**src/rtl/matrix_pkg.sv**
```systemverilog
// Shared sizing constants and FSM encoding for the matrix streaming transmitter.
package matrix_pkg;

    localparam int MAX_DIM = 5;
    localparam int ELEM_W  = 8;
    localparam int MAT_W   = MAX_DIM * MAX_DIM * ELEM_W;   // 200 bits
    localparam int DIM_W   = 3;

    typedef enum logic {
        ST_IDLE = 1'b0,
        ST_SEND = 1'b1
    } state_t;

    // A dimension is usable when it is non-zero and does not exceed max_dim.
    function automatic logic dim_in_range(input logic [DIM_W-1:0] d, input int max_dim);
        return (d != '0) && (int'(d) <= max_dim);
    endfunction

endpackage

```
**src/rtl/matrix_idx_counter.sv**
```systemverilog
// Row/column walker for a captured matrix: row-major order, with end-of-row
// and end-of-matrix flags derived from the captured dimensions.
module matrix_idx_counter
    import matrix_pkg::*;
(
    input  logic             clk,
    input  logic             reset,
    input  logic             clear,
    input  logic             advance,
    input  logic [DIM_W-1:0] m_cnt,
    input  logic [DIM_W-1:0] n_cnt,
    output logic [DIM_W-1:0] row,
    output logic [DIM_W-1:0] col,
    output logic             last_col,
    output logic             last
);

    assign last_col = (col == n_cnt - DIM_W'(1));
    assign last     = last_col && (row == m_cnt - DIM_W'(1));

    // Step through elements; the index wraps to (0,0) after the final one.
    always_ff @(posedge clk or negedge reset) begin
        if (!reset) begin
            row <= '0;
            col <= '0;
        end else if (clear) begin
            row <= '0;
            col <= '0;
        end else if (advance) begin
            if (last) begin
                row <= '0;
                col <= '0;
            end else if (last_col) begin
                row <= row + DIM_W'(1);
                col <= '0;
            end else begin
                col <= col + DIM_W'(1);
            end
        end
    end

endmodule

```
**src/rtl/matrix_stream_tx.sv**
```systemverilog
// Accepts a packed matrix job and streams its elements row-major, one beat
// per out_valid/out_ready handshake, with row/column tags and end markers.
//
//   state   | meaning
//   --------+---------------------------------------------------------
//   ST_IDLE | ready for a job; bad dimensions produce a one-cycle err
//   ST_SEND | presenting captured elements until the last beat transfers
module matrix_stream_tx
    import matrix_pkg::*;
#(
    parameter int MAX_DIM = matrix_pkg::MAX_DIM,
    parameter int ELEM_W  = matrix_pkg::ELEM_W
) (
    input  logic                              clk,
    input  logic                              reset,
    input  logic                              in_valid,
    output logic                              in_ready,
    input  logic [DIM_W-1:0]                  m_in,
    input  logic [DIM_W-1:0]                  n_in,
    input  logic [MAX_DIM*MAX_DIM*ELEM_W-1:0] matrix_in,
    output logic                              out_valid,
    input  logic                              out_ready,
    output logic [ELEM_W-1:0]                 out_data,
    output logic [DIM_W-1:0]                  out_row,
    output logic [DIM_W-1:0]                  out_col,
    output logic                              out_last_col,
    output logic                              out_last,
    output logic                              err,
    output logic                              busy
);

    localparam int NUM_EL = MAX_DIM * MAX_DIM;
    localparam int SEL_W  = $clog2(NUM_EL);

    state_t                       state_q;
    state_t                       state_d;
    logic [NUM_EL*ELEM_W-1:0]     mat_q;
    logic [DIM_W-1:0]             m_q;
    logic [DIM_W-1:0]             n_q;
    logic                         err_q;
    logic                         dims_ok;
    logic                         bad_req;
    logic                         load;
    logic                         xfer;
    logic [DIM_W-1:0]             row;
    logic [DIM_W-1:0]             col;
    logic                         last_col;
    logic                         last;
    logic [SEL_W-1:0]             sel;
    logic [ELEM_W-1:0]            elems [NUM_EL];

    assign dims_ok = dim_in_range(m_in, MAX_DIM) && dim_in_range(n_in, MAX_DIM);
    assign bad_req = (state_q == ST_IDLE) && in_valid && !dims_ok;

    // Unpacked view of the captured matrix for simple element selection.
    for (genvar g = 0; g < NUM_EL; g++) begin : g_elem
        assign elems[g] = mat_q[g*ELEM_W +: ELEM_W];
    end

    assign sel = SEL_W'(row) * SEL_W'(MAX_DIM) + SEL_W'(col);

    matrix_idx_counter u_idx (
        .clk      (clk),
        .reset    (reset),
        .clear    (load),
        .advance  (xfer),
        .m_cnt    (m_q),
        .n_cnt    (n_q),
        .row      (row),
        .col      (col),
        .last_col (last_col),
        .last     (last)
    );

    // State register.
    always_ff @(posedge clk or negedge reset) begin
        if (!reset) begin
            state_q <= ST_IDLE;
        end else begin
            state_q <= state_d;
        end
    end

    // Next-state and handshake decode.
    always_comb begin
        state_d   = state_q;
        in_ready  = 1'b0;
        out_valid = 1'b0;
        busy      = 1'b0;
        load      = 1'b0;
        xfer      = 1'b0;
        case (state_q)
            ST_IDLE: begin
                in_ready = 1'b1;
                if (in_valid && dims_ok) begin
                    load    = 1'b1;
                    state_d = ST_SEND;
                end
            end
            ST_SEND: begin
                out_valid = 1'b1;
                busy      = 1'b1;
                if (out_ready) begin
                    xfer = 1'b1;
                    if (last) begin
                        state_d = ST_IDLE;
                    end
                end
            end
            default: state_d = ST_IDLE;
        endcase
    end

    // Job capture; held untouched while streaming so input changes cannot leak in.
    always_ff @(posedge clk or negedge reset) begin
        if (!reset) begin
            mat_q <= '0;
            m_q   <= '0;
            n_q   <= '0;
        end else if (load) begin
            mat_q <= matrix_in;
            m_q   <= m_in;
            n_q   <= n_in;
        end
    end

    // One-cycle error pulse for a rejected job.
    always_ff @(posedge clk or negedge reset) begin
        if (!reset) begin
            err_q <= 1'b0;
        end else begin
            err_q <= bad_req;
        end
    end

    assign err = err_q;

    // Beat fields are forced to zero outside SEND so idle/reset outputs are clean.
    always_comb begin
        out_data     = '0;
        out_row      = '0;
        out_col      = '0;
        out_last_col = 1'b0;
        out_last     = 1'b0;
        if (out_valid) begin
            out_data     = elems[sel];
            out_row      = row;
            out_col      = col;
            out_last_col = last_col;
            out_last     = last;
        end
    end

endmodule

```
**config.mk**
```make
export PLATFORM = ihp-sg13g2
export DESIGN_NAME = matrix_stream_tx
export DESIGN_NICKNAME = d
export VERILOG_FILES = /design/src/rtl/matrix_pkg.sv /design/src/rtl/matrix_idx_counter.sv /design/src/rtl/matrix_stream_tx.sv
export SDC_FILE = /design/constraint.sdc
export NUM_CORES = 1
export LEC_CHECK = 0
export BUFFER_PORTS_ARGS = -buffer_cell sg13g2_buf_2
export CORE_MARGIN = 20
export CORE_UTILIZATION = 60
export DETAILED_ROUTE_END_ITERATION = 10
export PLACE_DENSITY = 0.88
export REMOVE_ABC_BUFFERS = 1
export SYNTH_ARGS = -nofsm -noshare
export SYNTH_HDL_FRONTEND = slang
export SYNTH_SLANG_ARGS = --single-unit
```
**constraint.sdc**
```tcl
create_clock -name clk -period 3.7 [get_ports clk]
set_input_delay 0.74 -clock clk [delete_from_list [all_inputs] [get_ports clk]]
set_output_delay 0.74 -clock clk [all_outputs]
set_load 0.005 [all_outputs]
```
Word level (Yosys, flattened, before mapping) --
Cells that the tools add are included.
Operators by class: $add $sub $neg 5, $mul 1, order comparisons 3, eq/ne operators 2, mux-type cells 25, bitwise operators 2, reductions and logical operators 13
Operator list (count):
- 8-bit binary-select mux with 5-bit select | 1
- 3-bit 2-to-1 mux | 10
- 8-bit 2-to-1 mux | 3
- 1-bit 2-to-1 mux | 10
- 3-bit nonzero test | 3
- 1-bit logical AND | 7
- 3-bit by 1-bit adder with 3-bit output (second input constant) | 2
- 3-bit equality test | 2
- 6-bit greater-or-equal comparator (second input constant) | 1
- 3-bit less-or-equal comparator (second input constant) | 2
- 5-bit inverter with 6-bit output | 1
- 3-bit by 1-bit subtractor with 3-bit output (second input constant) | 2
- 5-bit by 3-bit adder with 5-bit output | 1
- 3-bit by 3-bit multiplier with 5-bit output (second input constant) | 1
- 1-bit one-hot mux with 2 select lines | 1
- 2-bit AND reduction | 1
- 2-bit nonzero test | 1
- 1-bit logical NOT | 1
- 1-bit inverter | 1
Word-level totals: register bits 214, bits of input ports 210, output and inout bits 20, word-level logic and storage cells 58

Logic depth before layout (Yosys ltp) --
Gate-level depths: netlist of run 1.
word-level depth 8, mapped depth 10, depth with buffers taken out 7

By module --
A second synthesis of run 1 with hierarchy kept.
Second synthesis, totals: cells, all modules 952, area, all modules 21010.3 um^2
By module, submodules not included:
- matrix_stream_tx | times used 1, cells each 896, area an instance 20224.7 um^2, sequential area each 10189.7 um^2
- matrix_idx_counter | times used 1, cells each 56, area an instance 785.6 um^2, sequential area each 293.9 um^2

Worst setup path after synthesis of run 1 --
OpenSTA, ideal clock, no wires.
path kind reg2out, start register u_idx.row[1], end output port out_data[0], data arrival time 1.122 ns, required time 2.960 ns, path slack 1.838 ns, stages on the path, launching flop included 10, path buffers 2, cell sequence dfrbpq_1 buf_8 buf_16 or2_1 o21ai_1 a22oi_1 xnor2_1 mux2_1 a221oi_1 nor4_2
On the way: longest elaborated chain between the ends 7
RTL lines:
- from (decl) | line matrix_idx_counter.sv:12 | output logic [DIM_W-1:0] row,
- from (signal assigned) | line matrix_idx_counter.sv:34 | row <= row + DIM_W'(1);
- 3-bit by 3-bit multiplier with 5-bit output | line matrix_stream_tx.sv:60 | assign sel = SEL_W'(row) * SEL_W'(MAX_DIM) + SEL_W'(col);
- 5-bit by 3-bit adder with 5-bit output | line matrix_stream_tx.sv:60
- 5-bit inverter with 6-bit output (implied by the code) | line matrix_stream_tx.sv:146 | out_data = elems[sel];
- 8-bit binary-select mux with 5-bit select | line matrix_stream_tx.sv:146
- 8-bit 2-to-1 mux (implied by the code) (2 in series) | line matrix_stream_tx.sv:146
- 8-bit 2-to-1 mux | line matrix_stream_tx.sv:145 | if (out_valid) begin
- to (decl) | line matrix_stream_tx.sv:23 | output logic [ELEM_W-1:0] out_data,
No other way between the ends. The select of a mux whose other input is x is not followed.

Worst setup path after layout of run 1 --
start register u_idx.col[0], end output port out_data[2]
On the way: longest elaborated chain between the ends 6
RTL lines:
- from (decl) | line matrix_idx_counter.sv:13 | output logic [DIM_W-1:0] col,
- from (signal assigned) | line matrix_idx_counter.sv:37 | col <= col + DIM_W'(1);
- 5-bit by 3-bit adder with 5-bit output | line matrix_stream_tx.sv:60
- 5-bit inverter with 6-bit output (implied by the code) | line matrix_stream_tx.sv:146
- 8-bit binary-select mux with 5-bit select | line matrix_stream_tx.sv:146
- 8-bit 2-to-1 mux (implied by the code) (2 in series) | line matrix_stream_tx.sv:146
- 8-bit 2-to-1 mux | line matrix_stream_tx.sv:145
No other way between the ends. The select of a mux whose other input is x is not followed.

==> results.json, run 1 <==
{
  "slew_violations": 0,
  "path_class": "reg2out",
  "final_util": 0.728,
  "start_kind": "flip-flop",
  "synth_cell_types": 35,
  "io_pins": 230,
  "drc": 0,
  "viasPerCell": 6.73,
  "detailed_place_hpwl_um": 31800,
  "grt_pass1_vias": 7987,
  "tightest_slew_ps": 667,
  "num_rows": 46,
  "setup_viol_count_final": 0,
  "htreeDepth": 2,
  "min_period_over_period": 0.836,
  "status": "finished clean",
  "synth.most_common_cell": "dfrbpq_1",
  "antenna_found_initial": 0,
  "die_x_um": 219,
  "p_leak_uw": 0.722,
  "worst_clock_skew_ps": 5.61,
  "vias": 7217,
  "fin_nets": 1282,
  "yosysSeqAreaShare": 0.547,
  "postCtsResizedCells": 0,
  "synth.largest_area_cell": "dfrbpq_1",
  "cts_buffers": 32,
  "root_buffer": "buf_8",
  "diodes": 0,
  "post_route_cells_drive_above_1_share": 0.261,
  "relSlewSlack": 0.734,
  "worst_ir_drop_vdd_mv": 6.48,
  "required_ps": 2960,
  "cap_violations": 0,
  "routabilityCongestion": 0.604,
  "postLayoutCellArea_um2": 22600,
  "cts_tree": "done",
  "multiInputGateArea_um2": 7710,
  "io_buffer_count": 229,
  "syn_inst": 756,
  "start_util": 0.617,
  "ant_nets": 0,
  "wl_metal3_um": 19000,
  "synth_area_leaders": "dfrbpq_1 55%, mux2_1 19%, mux4_1 9.9%",
  "die_y_um": 219,
  "synth_area_per_cell_um2": 25.4,
  "grt_first_pass_wirelength_um": 60400,
  "drt-pass1-iter-count": 4,
  "yosys-top-cells-count": "214 x dfrbpq_1, 206 x mux2_1, 50 x mux4_1, 26 x a21oi_1, 26 x nor2_1",
  "slowest_delay_ps": 380,
  "cp_slowest_cell": "xor2_1",
  "timing.fmax_ghz": 0.323,
  "wl_metal4_um": 1010,
  "drv_fanout": 0,
  "grt_use_total": 0.110,
  "period_needed_ps": 3090,
  "grt_max_degree": 9,
  "cp.arrival_ps": 2350,
  "powerDensity_nw_per_um2": 492,
  "routed_wirelength_um": 40300,
  "gr-total-overflow": 0,
  "postCtsHoldBufs": 0,
  "num_tap_cells": 0,
  "core_area_um2": 31000,
  "rsz0062_at_grt": "false",
  "clk_path_buf_depth": 3,
  "finalHoldViolations": 0,
  "fillerInstances": 1203,
  "cp_cell_sequence": "buf_1 > xor2_1 > buf_2 > buf_1 > mux4_1 > a22oi_1 > a221oi_1 > buf_2",
  "clk_pin_slew_ps": 30,
  "synth_top_area_share": 0.547,
  "dieArea_um2": 47900,
  "ys_seq_elements": 214,
  "wl_per_cell_um": 37.6,
  "wl_metal2_um": 20300,
  "crit_fanout": 8,
  "yosys_warnings": 1,
  "cp-end-kind": "output pin",
  "cts_post_setup_buffers_inserted": 0,
  "clk_latency_ps": 300,
  "drt_iter0_markers": 390,
  "synth_area_um2": 19200,
  "synthToLayoutAreaGrowth_pct": 18.0,
  "regArea_um2": 10500,
  "cts.sinks": 214,
  "ys.flop_type": "dfrbpq_1",
  "hp-class": "reg2reg",
  "placed_cell_area_um2": 21200
}
-- where the power goes --
part / switching, uW / internal, uW
Sequential: 469 / 4740
Combinational: 1700 / 2370
Clock: 640 / 1190
Total: 2810 / 8300
-- critical path: cells and delay by family, from the launching register on --
family / cells / cell delay, ps
buffers and inverters: 4 / 790
XOR/XNOR: 1 / 380
AO/OA/AOI/OAI: 2 / 330
multiplexers: 1 / 300
flip-flops: 1 / 250
-- metal layers --
layer,part of all wire,global-route usage,vias up
Metal3,0.47,0.183,158
Metal2,0.50,0.261,3395
Metal5,0.000025,0,-
Metal1,-,-,3662
Metal4,0.025,0.00304,2
-- cell families after synthesis --
logic type	synth area share
AOI/OAI and AO/OA	0.0486
xor gates and xnor gates	0.00681
buffers and inverters	0.0512
DFF	0.547
muxes	0.294
and+or+nand+nor	0.0521
-- layout by cell type, fill, tap and decap left out, drive strengths merged, types with 4 or more instances in the layout --
cell type / count
or2: 4
a221oi: 20
nor2: 30
mux4: 50
nor4: 5
inv: 16
nand3: 7
buf: 379
a21oi: 28
and2: 13
o21ai: 22
nand2: 20
dfrbpq: 214
mux2: 206
nor2b: 14
a22oi: 14
xnor2: 7
nor3: 7
-- registers in the layout, summed over array words and instances, names as in the netlist --
register and flops:
state_q 1, n_q 3, m_q 3, u_idx.col 3, u_idx.row 3, err 1
mat_q 200
-- area by class of cell --
type                       instances  share of cell area
sequential                       214               0.464
multi-input combinational        463               0.341
clock inverter                     1            0.000321
inverter                          15             0.00401
clock buffer                      33              0.0614
timing repair buffer             346               0.130
-- path summary, 6_finish.rpt --
check,from,end,slack (ps),cells after the start
worst max-delay path,u_idx.col[0],out_data[2],610,8
worst min-delay path,mat_q[129],mat_q[129],310,1
worst max register to register,state_q,mat_q[20],1970,6
worst min register to register,mat_q[129],mat_q[129],310,1
max in group asynchronous,reset,mat_q[33],2080,5
min in group asynchronous,reset,mat_q[180],650,1
-- per-stage QoR --
stage               power [uW]  setup WS [ps]  hold WS, ps  TNS, ps  cells
global placement          9110           1010          308        0   1038
CTS                      11100            585          318        0   1072
global route             11500            401          326        0   1072
detailed placement        9220            918          309        0   1038
floorplan                 8790          -4060          290  -811790    692
finish                   11100            605          314        0   1072
Power figures use the tool's default switching activity.
==> run 2, diff against run 1 <==
--- a/config.mk
+++ b/config.mk
@@ -5,11 +5,12 @@
 export SDC_FILE = /design/constraint.sdc
 export NUM_CORES = 1
 export LEC_CHECK = 0
+export ABC_AREA = 1
 export BUFFER_PORTS_ARGS = -buffer_cell sg13g2_buf_2
 export CORE_MARGIN = 20
-export CORE_UTILIZATION = 60
+export CORE_UTILIZATION = 56
 export DETAILED_ROUTE_END_ITERATION = 10
-export PLACE_DENSITY = 0.88
+export PLACE_DENSITY = 0.82
 export REMOVE_ABC_BUFFERS = 1
 export SYNTH_ARGS = -nofsm -noshare
 export SYNTH_HDL_FRONTEND = slang
==> constraint.sdc (replaced) <==
create_clock -name clk -period 3.2 [get_ports clk]
set_input_delay 0.64 -clock clk [delete_from_list [all_inputs] [get_ports clk]]
set_output_delay 0.64 -clock clk [all_outputs]
set_load 0.005 [all_outputs]
==> run 2 against run 1 <==
Against the previous run:
- area after synthesis up 7.0%
- die area rose by 12%
- clock-buffer cell count stayed put
- cell count increased by 45%
- via count increased by 26%
- critical path depth increased by 6
- register-to-register slack worse by 600 ps
- core utilization down 4.2 points
==> results.json, run 2 <==
{
  "drv_fanout": 0,
  "die_y_um": 231,
  "r2r-start": "state_q",
  "cp.arrival_ps": 2260,
  "status": "finished clean",
  "layout_commonest_cell": "nand2_1",
  "wl_metal4_um": 1660,
  "grt_pass1_vias": 9594,
  "reg2reg_depth": 9,
  "crit_fanout": 8,
  "final_util": 0.687,
  "worst_clock_skew_ps": 7.35,
  "tightest_slew_ps": 432,
  "synth_area_um2": 20500,
  "io_buffer_count": 229,
  "regMostFlops": "mat_q",
  "path_class": "reg2out",
  "drt-pass1-iter-count": 5,
  "ys_seq_elements": 214,
  "wl_metal3_um": 19200,
  "syn_inst": 1220,
  "htreeDepth": 2,
  "finalHoldViolations": 0,
  "dp_cells": 1516,
  "synthToLayoutAreaGrowth_pct": 18.5,
  "num_rows": 49,
  "relSlewSlack": 0.828,
  "synth_area_leaders": "dfrbpq_1 51%, mux2_1 16%, nand2_1 14%",
  "largest_reg_flops": 200,
  "start_util": 0.579,
  "fin_nets": 1760,
  "die_x_um": 231,
  "required_ps": 2560,
  "postCtsHoldBufs": 0,
  "grt_use_total": 0.105,
  "hold_start": "mat_q[120]",
  "setup_viol_count_final": 0,
  "cts_tree": "done",
  "cts.sinks": 214,
  "synth_area_per_cell_um2": 16.8,
  "detailed_place_hpwl_um": 35300,
  "vias": 9094,
  "cts_buffers": 32,
  "routabilityCongestion": 0.572,
  "drc": 0,
  "period_needed_ps": 2900,
  "start_kind": "flip-flop",
  "postCtsResizedCells": 0,
  "rrSetupSlack_ps": 1370,
  "timing.fmax_ghz": 0.345,
  "ant_nets": 0,
  "synth.most_common_cell": "nand2_1",
  "gr-total-overflow": 0,
  "dieArea_um2": 53500,
  "synth_top_area_share": 0.511,
  "yosysSeqAreaShare": 0.511,
  "antenna_found_initial": 0,
  "ys.flop_type": "dfrbpq_1",
  "yosys-top-cells-count": "409 x nand2_1, 214 x dfrbpq_1, 183 x mux2_1, 99 x nand3_1, 57 x buf_1",
  "root_buffer": "buf_8",
  "yosys_warnings": 1,
  "cts_post_setup_buffers_inserted": 0,
  "cp-end-kind": "output pin",
  "holdPathStages": 2,
  "clk_path_buf_depth": 3,
  "wl_metal2_um": 22500,
  "viasPerCell": 5.87,
  "grt_first_pass_wirelength_um": 65900,
  "io_pins": 230,
  "num_tap_cells": 0,
  "hold_end": "mat_q[120]",
  "hp-class": "reg2reg",
  "slew_violations": 0,
  "post_layout_nonfiller_instances": 1550,
  "core_area_um2": 35400,
  "cap_violations": 0,
  "drt_iter0_markers": 427,
  "grt_max_degree": 9,
  "clk_latency_ps": 300,
  "r2r-end": "mat_q[64]",
  "diodes": 0,
  "rsz0062_at_grt": "false",
  "min_period_over_period": 0.905,
  "routed_wirelength_um": 43400,
  "clk_pin_slew_ps": 30,
  "final_cell_mix": "409 x nand2_1, 234 x buf_2, 214 x dfrbpq_1, 183 x mux2_1, 149 x buf_1",
  "synth_cell_types": 24,
  "wl_per_cell_um": 28.0,
  "synth.largest_area_cell": "dfrbpq_1",
  "post_route_cells_drive_above_1_share": 0.208
}
[run 2: cells by family (layout without fill, tap and decap cells)]
| kind of cell | Yosys count | after routing | synth area share |
|---|---|---|---|
| simple gates | 613 | 613 | 0.237 |
| flops | 214 | 214 | 0.511 |
| mux | 183 | 183 | 0.162 |
| buf+inv | 134 | 464 | 0.0520 |
| compound gates | 62 | 62 | 0.0278 |
| xor+xnor | 14 | 14 | 0.00991 |
[run 2: per-stage QoR]
stage / hold slack [ps] / instance area [um2] / setup WS (ps) / TNS [ps]
after global placement: 281 / 22900 / 659 / 0
after global routing: 302 / 24300 / 53.9 / 0
after CTS: 295 / 24300 / 271 / 0
after detailed placement: 286 / 22900 / 602 / 0
final: 293 / 24300 / 303 / 0
after floorplan: 269 / 19700 / -5740 / -1067470
[run 2: critical path: stages (launching register included)]
cell and delay [ps]:
dfrbpq_1 270, xnor2_1 370, buf_1 220, buf_1 200, buf_1 200, nand2_1 70
nand2_1 70, nand2_1 60, nand2_1 50, nand2_1 50, nand2_1 50, nand2_1 50
nand3_1 40, nor2b_2 150, buf_2 100
[run 2: worst max-delay path by stage]
stage	depth (start not counted)	endpoint	from
after global routing	14	out_data[5]	u_idx.row[0]
after floorplan	7	u_idx.row[0]	n_in[1]
after global placement	14	out_data[7]	u_idx.row[0]
after detailed placement	14	out_data[5]	u_idx.row[0]
after CTS	14	out_data[5]	u_idx.row[0]
final	14	out_data[7]	u_idx.row[0]
[run 2: metal layers]
metal	global-route usage	share of wire
Metal3	0.167	0.44
Metal2	0.262	0.52
Metal4	0.00284	0.038
Metal5	0	0.00071
[run 2: layout make-up]
type	instances	area (um2)
flip-flops and latches	214	10500
inverters	47	259
repair buffers	383	3200
multi-input cells	872	8950
clock inverters	1	7.26
fillers	1688	11100
clock buffers	33	1390
Power of run 2 is left out: the tool's default activity adds up to more than one toggle a clock period on the data nets, which glitch-free logic cannot reach.
